[src/rtl/console_stream_bridge.sv]
// Buffered console bridge: TX FIFO toward the host (ready/valid) and
// RX FIFO from the host (valid/ack), with occupancy counts and a sticky TX overflow flag.
module console_stream_bridge #(
  parameter int unsigned DATA_WIDTH = 8,
  parameter int unsigned TX_DEPTH   = 16,
  parameter int unsigned RX_DEPTH   = 16
) (
  input  logic                        CLK,
  input  logic                        RESET,
  input  logic                        TX_WE,
  input  logic [DATA_WIDTH-1:0]       TX_DATA,
  input  logic                        RX_RD,
  output logic [DATA_WIDTH-1:0]       RX_DATA,
  output logic [$clog2(TX_DEPTH):0]   TX_COUNT,
  output logic [$clog2(RX_DEPTH):0]   RX_COUNT,
  output logic                        TX_OVF,
  input  logic                        CLR_FLAGS,
  output logic [DATA_WIDTH-1:0]       CONSOLE_OUT,
  output logic                        CONSOLE_OUT_valid,
  input  logic                        CONSOLE_OUT_ready,
  input  logic [DATA_WIDTH-1:0]       CONSOLE_IN,
  input  logic                        CONSOLE_IN_valid,
  output logic                        CONSOLE_IN_ack
);

  localparam int unsigned TX_AW = $clog2(TX_DEPTH);
  localparam int unsigned TX_CW = TX_AW + 1;
  localparam int unsigned RX_AW = $clog2(RX_DEPTH);
  localparam int unsigned RX_CW = RX_AW + 1;

  typedef enum logic {RX_IDLE, RX_WAIT_LOW} rx_state_t;

  // TX FIFO storage and control
  logic [DATA_WIDTH-1:0] tx_mem [TX_DEPTH];
  logic [TX_AW-1:0]      tx_wr_ptr;
  logic [TX_AW-1:0]      tx_rd_ptr;
  logic                  tx_full;
  logic                  tx_push;
  logic                  tx_pop;

  // RX FIFO storage and control
  logic [DATA_WIDTH-1:0] rx_mem [RX_DEPTH];
  logic [RX_AW-1:0]      rx_wr_ptr;
  logic [RX_AW-1:0]      rx_rd_ptr;
  logic                  rx_full;
  logic                  rx_push;
  logic                  rx_pop;
  rx_state_t             rx_state;

  // Full is judged on the pre-edge count so a same-cycle pop never admits a push.
  assign tx_full = (TX_COUNT == TX_CW'(TX_DEPTH));
  assign tx_push = TX_WE && !tx_full;
  assign tx_pop  = CONSOLE_OUT_valid && CONSOLE_OUT_ready;

  assign rx_full = (RX_COUNT == RX_CW'(RX_DEPTH));
  assign rx_push = (rx_state == RX_IDLE) && CONSOLE_IN_valid && !rx_full;
  assign rx_pop  = RX_RD && (RX_COUNT != '0);

  // Heads are derived from FIFO state only; storage is not reset, so gate on occupancy.
  assign CONSOLE_OUT_valid = (TX_COUNT != '0);
  assign CONSOLE_OUT       = CONSOLE_OUT_valid ? tx_mem[tx_rd_ptr] : '0;
  assign RX_DATA           = (RX_COUNT != '0) ? rx_mem[rx_rd_ptr] : '0;

  always_ff @(posedge CLK) begin
    if (tx_push) tx_mem[tx_wr_ptr] <= TX_DATA;
    if (rx_push) rx_mem[rx_wr_ptr] <= CONSOLE_IN;
  end

  // TX pointers, occupancy and sticky overflow
  always_ff @(posedge CLK or posedge RESET) begin
    if (RESET) begin
      tx_wr_ptr <= '0;
      tx_rd_ptr <= '0;
      TX_COUNT  <= '0;
      TX_OVF    <= 1'b0;
    end else begin
      if (tx_push) tx_wr_ptr <= tx_wr_ptr + TX_AW'(1);
      if (tx_pop)  tx_rd_ptr <= tx_rd_ptr + TX_AW'(1);
      case ({tx_push, tx_pop})
        2'b10:   TX_COUNT <= TX_COUNT + TX_CW'(1);
        2'b01:   TX_COUNT <= TX_COUNT - TX_CW'(1);
        default: TX_COUNT <= TX_COUNT;
      endcase
      if (TX_WE && tx_full) TX_OVF <= 1'b1;
      else if (CLR_FLAGS)   TX_OVF <= 1'b0;
    end
  end

  // RX pointers and occupancy
  always_ff @(posedge CLK or posedge RESET) begin
    if (RESET) begin
      rx_wr_ptr <= '0;
      rx_rd_ptr <= '0;
      RX_COUNT  <= '0;
    end else begin
      if (rx_push) rx_wr_ptr <= rx_wr_ptr + RX_AW'(1);
      if (rx_pop)  rx_rd_ptr <= rx_rd_ptr + RX_AW'(1);
      case ({rx_push, rx_pop})
        2'b10:   RX_COUNT <= RX_COUNT + RX_CW'(1);
        2'b01:   RX_COUNT <= RX_COUNT - RX_CW'(1);
        default: RX_COUNT <= RX_COUNT;
      endcase
    end
  end

  // Host capture handshake: one ack per offered byte, then wait for valid to drop
  always_ff @(posedge CLK or posedge RESET) begin
    if (RESET) begin
      rx_state       <= RX_IDLE;
      CONSOLE_IN_ack <= 1'b0;
    end else begin
      CONSOLE_IN_ack <= 1'b0;
      case (rx_state)
        RX_IDLE: begin
          if (rx_push) begin
            CONSOLE_IN_ack <= 1'b1;
            rx_state       <= RX_WAIT_LOW;
          end
        end
        RX_WAIT_LOW: begin
          if (!CONSOLE_IN_valid) rx_state <= RX_IDLE;
        end
        default: rx_state <= RX_IDLE;
      endcase
    end
  end

endmodule
[config.mk]
export PLATFORM = asap7
export DESIGN_NAME = console_stream_bridge
export DESIGN_NICKNAME = d
export VERILOG_FILES = /design/src/rtl/console_stream_bridge.sv
export SDC_FILE = /design/constraint.sdc
export NUM_CORES = 1
export LEC_CHECK = 0
export BUFFER_PORTS_ARGS = -buffer_cell BUFx3_ASAP7_75t_R
export CORE_MARGIN = 0.75
export CORE_UTILIZATION = 45
export CORNER = TC
export CTS_BUF_LIST = BUFx2_ASAP7_75t_R BUFx4_ASAP7_75t_R BUFx8_ASAP7_75t_R
export CTS_CLUSTER_SIZE = 24
export DETAILED_ROUTE_END_ITERATION = 8
export PLACE_DENSITY = 0.69
export SYNTH_ARGS = -nofsm -noshare
export SYNTH_HDL_FRONTEND = slang
export SYNTH_SLANG_ARGS = --single-unit
[constraint.sdc]
# times in ps, capacitances in fF
create_clock -name CLK -period 1140 [get_ports CLK]
set_clock_uncertainty 10 [all_clocks]
set_input_delay 228 -clock CLK [delete_from_list [all_inputs] [get_ports CLK]]
set_output_delay 228 -clock CLK [all_outputs]
set_load 1 [all_outputs]
==> results of run 1 <==
[cell families (layout without fill, tap and decap cells)]
kind of cell | count (synthesis) | after routing
XOR/XNOR | 17 | 17
AO/OA/AOI/OAI | 460 | 460
adder cells (fa/ha/maj) | 4 | 4
AND/OR/NAND/NOR | 523 | 523
flip-flops | 285 | 285
buffers and inverters | 292 | 286
other | 1 | 29
[how the worst max path moves through the flow]
stage                  end  slack (ps)  cells past startpoint
2_1_floorplan  RX_COUNT[3]         640                     11
3_3_place_gp    RX_DATA[7]         545                      7
3_5_place_dp    RX_DATA[3]         538                      7
4_1_cts         RX_DATA[7]         427                      7
5_1_grt         RX_DATA[7]         403                      7
6_report        RX_DATA[3]         427                      7
[stage by stage]
step / util (%) / total power (uW) / setup slack, ps / area, um^2 / instances
4_1_cts: 47.7 / 1720 / 427 / 209 / 1757
5_1_grt: 47.8 / 1780 / 403 / 209 / 1758
3_3_place_gp: 45.7 / 1480 / 545 / 200 / 1693
2_1_floorplan: - / 1380 / 640 / 201 / 1610
3_5_place_dp: 45.7 / 1480 / 538 / 200 / 1693
6_report: 47.8 / 1720 / 427 / 209 / 1758
[registers in the layout, summed over array words and instances (netlist names)]
signal,flops
rx_mem,128
tx_mem,128
RX_COUNT,5
TX_COUNT,5
rx_rd_ptr,4
rx_wr_ptr,4
tx_rd_ptr,4
tx_wr_ptr,4
CONSOLE_IN_ack,1
TX_OVF,1
rx_state,1
[power by group]
part / total [uW] / switching, uW / internal [uW]
clock: 241 / 109 / 132
sequential: 713 / 136 / 577
combinational: 768 / 337 / 431
total: 1720 / 582 / 1140
[layout by cell type (no fill, tap or decap), types with 2 or more instances in the layout]
| cell | n |
|---|---|
| AO21x1 | 272 |
| DFFHQNx1 | 256 |
| NOR2x1 | 243 |
| INVx1 | 164 |
| NAND2x1 | 151 |
| OA211x2 | 113 |
| BUFx3 | 53 |
| OR3x1 | 52 |
| OA21x2 | 52 |
| BUFx8 | 37 |
| DFFASRHQNx1 | 29 |
| TIEHIx1 | 29 |
| AND3x1 | 26 |
| XNOR2x2 | 15 |
| BUFx2 | 13 |
| AND4x1 | 10 |
| OAI21x1 | 10 |
| AND4x2 | 9 |
| AND2x2 | 9 |
| AND5x2 | 8 |
| OR2x2 | 6 |
| INVx2 | 6 |
| AOI21x1 | 6 |
| BUFx4 | 6 |
| AO21x2 | 4 |
| FAx1 | 4 |
| OR5x1 | 3 |
| AND5x1 | 2 |
| XOR2x2 | 2 |
| AO32x1 | 2 |
| OR4x1 | 2 |
| BUFx6f | 2 |
[worst reg2reg max path, stage by stage (launching register included)]
cell and delay (ps):
DFFASRHQNx1 76, AND5x1 57, OR2x2 38, OR2x2 32
INVx1 25, FAx1 43, INVx1 22, FAx1 29
INVx1 14, AND3x1 17, AO21x1 23, XNOR2x2 28
[final cells by class]
| type | instances | area [um^2] |
|---|---|---|
| fillers | 2178 | 229 |
| flip-flops and latches | 285 | 85.6 |
| clock buffers | 56 | 8.03 |
| inverters | 166 | 7.29 |
| well taps | 154 | 4.49 |
| clock inverters | 8 | 0.612 |
| repair buffers | 56 | 5.37 |
| multi-input cells | 1004 | 96.6 |
| tie cells | 29 | 1.27 |
[per-layer routing]
layer	wire [um]	track usage, %	vias up
M7	0	0	-
M6	0	0	0
M5	88	1.95	0
M4	347	1.72	89
M3	1860	18.2	655
M2	1560	22.3	7111
M1	-	-	5173
==> run metrics, run 1 <==
outcome=finished, final reports clean; worst r2r src=RX_COUNT[3]; fraction of registers with async set/reset=10.2%; # setup viols final=0; Hold Path Depth=1; leak pwr=~0.16 uW; total CTS buffers=36; vias in the first global route=11500; Critical Path Most Common Cell=BUFx3; GRT Total Usage=9.07%; DR DRC count=0; largest net degree at the start of global routing=131; Final min period=713 ps; Peak VDD IR=between 2 and 3 mV; critical path's slowest cell=INVx1; worst path cell trace=BUFx3, INVx1, OA211x2, OR3x1, OA21x2, AO21x1, BUFx3; Syn. warnings=1; placed wire-length estimate=around 2400 um; via count=13000; post-synth top area share=between 30% and 40%; postcts setup bufs=0; CTS sink cnt=285; grt total ovfl=0; Yosys top cell by area=DFFHQNx1; post-cts sizing count=0; initial DRC count=286; Clk pin slew, worst setup/hold paths=16 ps; Adder-Cell Fraction of Synth Area=less than 1%; FF+latch count, synth=285; Synth cell types=34; sequential cell area fraction in the yosys report=a little over two fifths; CTS max path bufs=3; XOR/XNOR Fraction of Synth Area=1.36%; CP bufs+invs=3; Final nets=1605; routed vias/inst=~7.4; Post-synth top flop=DFFHQNx1; Core Area=438 um^2; first-pass GRT wire length=5990 um; critical path required time=~900 ps; count of pins over their slew limit=0; Startpoint Class=register; Rows=between 70 and 80; r2r worst-path depth=11; H-Tree Level Count=2; Reg2Reg Setup Slack=708 ps; Compound-Gate Fraction of Synth Area=~23%; Worst slew margin=between 15 and 20%; CP Launch Point=rx_rd_ptr[0]; Max stage delay on crit path=91 ps; Setup Crit Path Kind=reg -> out; MaxCap Viol Count=0; pwr dens=slightly above 8000 mW/mm^2; Die H=about 23 um; average size of a mapped cell=around 0.13 um^2; area growth from synthesis to layout=4.74%; worst slew pin tran=around 260 ps; Skew-Pair Late Insertion Delay=99 ps; most common cell in the netlist=AO21x1; worst reg2reg endpoint=RX_COUNT[3]; Synth Instances=1582; Post-Syn Area=200 um^2; WHS Endpoint=tx_mem[14][3]; Pre-antenna DRT Iters=4; Fmax achieved=~1.4 GHz; largest family of logic cells by synthesized area=simple AND/OR/NAND/NOR gates; CTS tree=done; WHS=42.4 ps; RSZ-0062 raised after global routing=false; most common library cells after synthesis=272 x AO21x1, 256 x DFFHQNx1, 243 x NOR2x1, 164 x INVx1, 151 x NAND2x1; Hold Path Class=reg -> reg; delay-heaviest family, CP=buffers and inverters; WL/cell=2.19 um; clk root buf=BUFx4; final WL=3860 um; Die W=approximately 23 um; hold_sp=tx_mem[14][3]; I/O Pins=52; period utilisation layout=62.6%; Initial Utilization=a little under half; Post-DRT Antenna Nets=0; Port Buf Inserts=about 50; Synth area leaders=DFFHQNx1 37%, AO21x1 12%, NOR2x1 11%; Worst Path Arrival=about 480 ps; post-synthesis simple-gate area fraction=24.1%; CP Capture Type=output pin; Die Area=between 500 and 600 um^2; Fin. Hold Viols=0; Setup TNS=0 ps; cts hold-fix bufs=0; GP Congestion=0.568; Antenna Cells=0; critical-path maximum fanout=35; share of cells above drive strength 1=21.3%
No activity file was read; power rests on OpenSTA's default activity.
==> run 2: changes to the inputs <==
==> constraint.sdc (replaced) <==
# times in ps, capacitances in fF
create_clock -name CLK -period 710 [get_ports CLK]
set_clock_uncertainty 10 [all_clocks]
set_input_delay 142 -clock CLK [delete_from_list [all_inputs] [get_ports CLK]]
set_output_delay 142 -clock CLK [all_outputs]
set_load 1 [all_outputs]
==> run 2 against run 1 <==
Non-clock buffer count is 1 higher. Critical path type unchanged. Final cell count stayed put. Critical path depth stayed put. Setup slack worse by 350 ps. Critical endpoint is now RX_DATA[7].
==> run metrics, run 2 (same netlist as run 1, synthesis figures left out) <==
RSZ-0062 raised after global routing=false; placed cell area=200 um^2 (about the same); Initial Utilization=45.6% (unchanged); placed wire-length estimate=2360 um (-3.2%); commonest non-fill, non-tap cells in the layout=272 x AO21x1, 256 x DFFHQNx1, 243 x NOR2x1, 164 x INVx1, 151 x NAND2x1; critical path's slowest cell=INVx1; Port Buf Inserts=51 (unchanged); clk root buf=BUFx4; CP bufs+invs=3 (unchanged); Antenna Cells=0 (unchanged); Layout Cells excl Fill=1758 (unchanged); WL/cell=2.14 um (-2.4%); Critical Path Most Common Cell=BUFx3; Peak VDD IR=4.57 mV (+76%); Skew-Pair Late Insertion Delay=100 ps (about the same); largest net degree at the start of global routing=131 (unchanged); Fmax achieved=approximately 1.6 GHz; Top Registers=rx_mem: 128 flops, tx_mem: 128 flops; Startpoint Class=register; Final min period=632 ps; Rows=77 (unchanged); most common cell after layout, fill and taps aside=AO21x1; via count=12900 (-0.71%); total power=2770 uW (+61%); M4 wire length=291 um (-16%); final instance area=209 um^2 (about the same); Die Area=510 um^2 (unchanged); MaxCap Viol Count=0 (unchanged); critical path required time=558 ps (-344 ps); CP Capture Type=output pin; vias in the first global route=11500 (+0.38%); delay-heaviest family, CP=buffers and inverters; first-pass GRT wire length=5910 um (-1.3%); Setup TNS=0 ps (unchanged); final WL=3760 um (-2.4%); Worst slew margin=5.46% (-13 points); pwr dens=13200 mW/mm^2 (+61%); Worst Path Arrival=480 ps (+5 ps); Die H=22.6 um (unchanged); outcome=finished, final reports clean; M3 routed WL=1850 um (-0.70%); Pre-antenna DRT Iters=4 (unchanged); Hold Path Class=reg -> reg; Die W=22.6 um (unchanged); count of pins over their slew limit=0 (unchanged); CTS max path bufs=3 (unchanged); Max stage delay on crit path=95 ps (+4 ps); routed vias/inst=7.36 (-0.71%); CTS sink cnt=285 (unchanged); initial DRC count=359 (+26%); wire length on M2=1550 um (-0.64%); leak pwr=0.156 uW (about the same); Core Area=438 um^2 (unchanged); placed cells=1695 (+0.12%); critical-path maximum fanout=35 (unchanged); worst path cell trace=BUFx3, INVx1, OA211x2, OR3x1, AND3x1, AO21x1, BUFx3; H-Tree Level Count=2 (unchanged); worst slew pin tran=303 ps (+40.4 ps); cts hold-fix bufs=0 (unchanged); Post-DRT Antenna Nets=0 (unchanged); grt total ovfl=0 (unchanged); period utilisation layout=89.1%; Fin. Hold Viols=0 (unchanged); total CTS buffers=35 (-2.8%); GP Congestion=0.559 (-1.7%); Final nets=1605 (unchanged); area growth from synthesis to layout=4.79% (about the same); I/O Pins=52 (unchanged); GRT Total Usage=8.92% (-0.15 points); Setup Crit Path Kind=reg -> out; post-cts sizing count=0 (unchanged); postcts setup bufs=0 (unchanged); CTS tree=done; Clk pin slew, worst setup/hold paths=17 ps (about the same); # setup viols final=0 (unchanged); share of cells above drive strength 1=21.3% (unchanged); DR DRC count=0 (unchanged)
run 2: cell types whose count changed in the layout (fill, tap and decap cells not counted):
cell / change
BUFx8: +6
BUFx2: -5
BUFx3: +3
BUFx24: -1
BUFx4: -1
BUFx6f: -1
INVx2: +1
INVx5: -1
INVx6: -1
run 2: stage by stage:
step	hold WS, ps	setup WS [ps]	utilization [%]
2_1_floorplan	41.1	296	-
3_3_place_gp	42.4	193	45.8
6_report	42.7	77.6	47.8
4_1_cts	43.1	75.1	47.8
5_1_grt	42.8	52.9	47.8
3_5_place_dp	43.0	186	45.8
run 2: final timing paths:
path	cells after the start	startpoint	endpoint	slack, ps
setup / recovery	7	rx_rd_ptr[0]	RX_DATA[7]	78
hold / removal	1	tx_mem[14][3]	tx_mem[14][3]	43
setup reg to reg	11	RX_COUNT[2]	RX_COUNT[3]	275
hold reg to reg	1	tx_mem[14][3]	tx_mem[14][3]	43
max in group asynchronous	2	RESET	rx_rd_ptr[1]	547
min in group asynchronous	2	RESET	RX_COUNT[3]	96
run 2: report_power, final:
part	switching (uW)	internal [uW]
Clock	172	229
Combinational	541	690
Sequential	212	927
Total	926	1850
run 2: routing by layer:
layer  track usage, %  vias up  share of wire [%]
M7                  0        -                  0
M6                  0        0                  0
M5               1.65        2                2.0
M4               2.34       76                7.7
M3               18.1      567                 49
M2               21.4     7118                 41
M1                  -     5173                  -
run 2: layout make-up:
class                   instances  area [um^2]
multi-input cells            1004         96.6
well taps                     154         4.49
tie cells                      29         1.27
fillers                      2166          228
clock buffers                  56         8.62
inverters                     166         7.29
flip-flops and latches        285         85.6
repair buffers                 57         5.04
clock inverters                 7        0.452
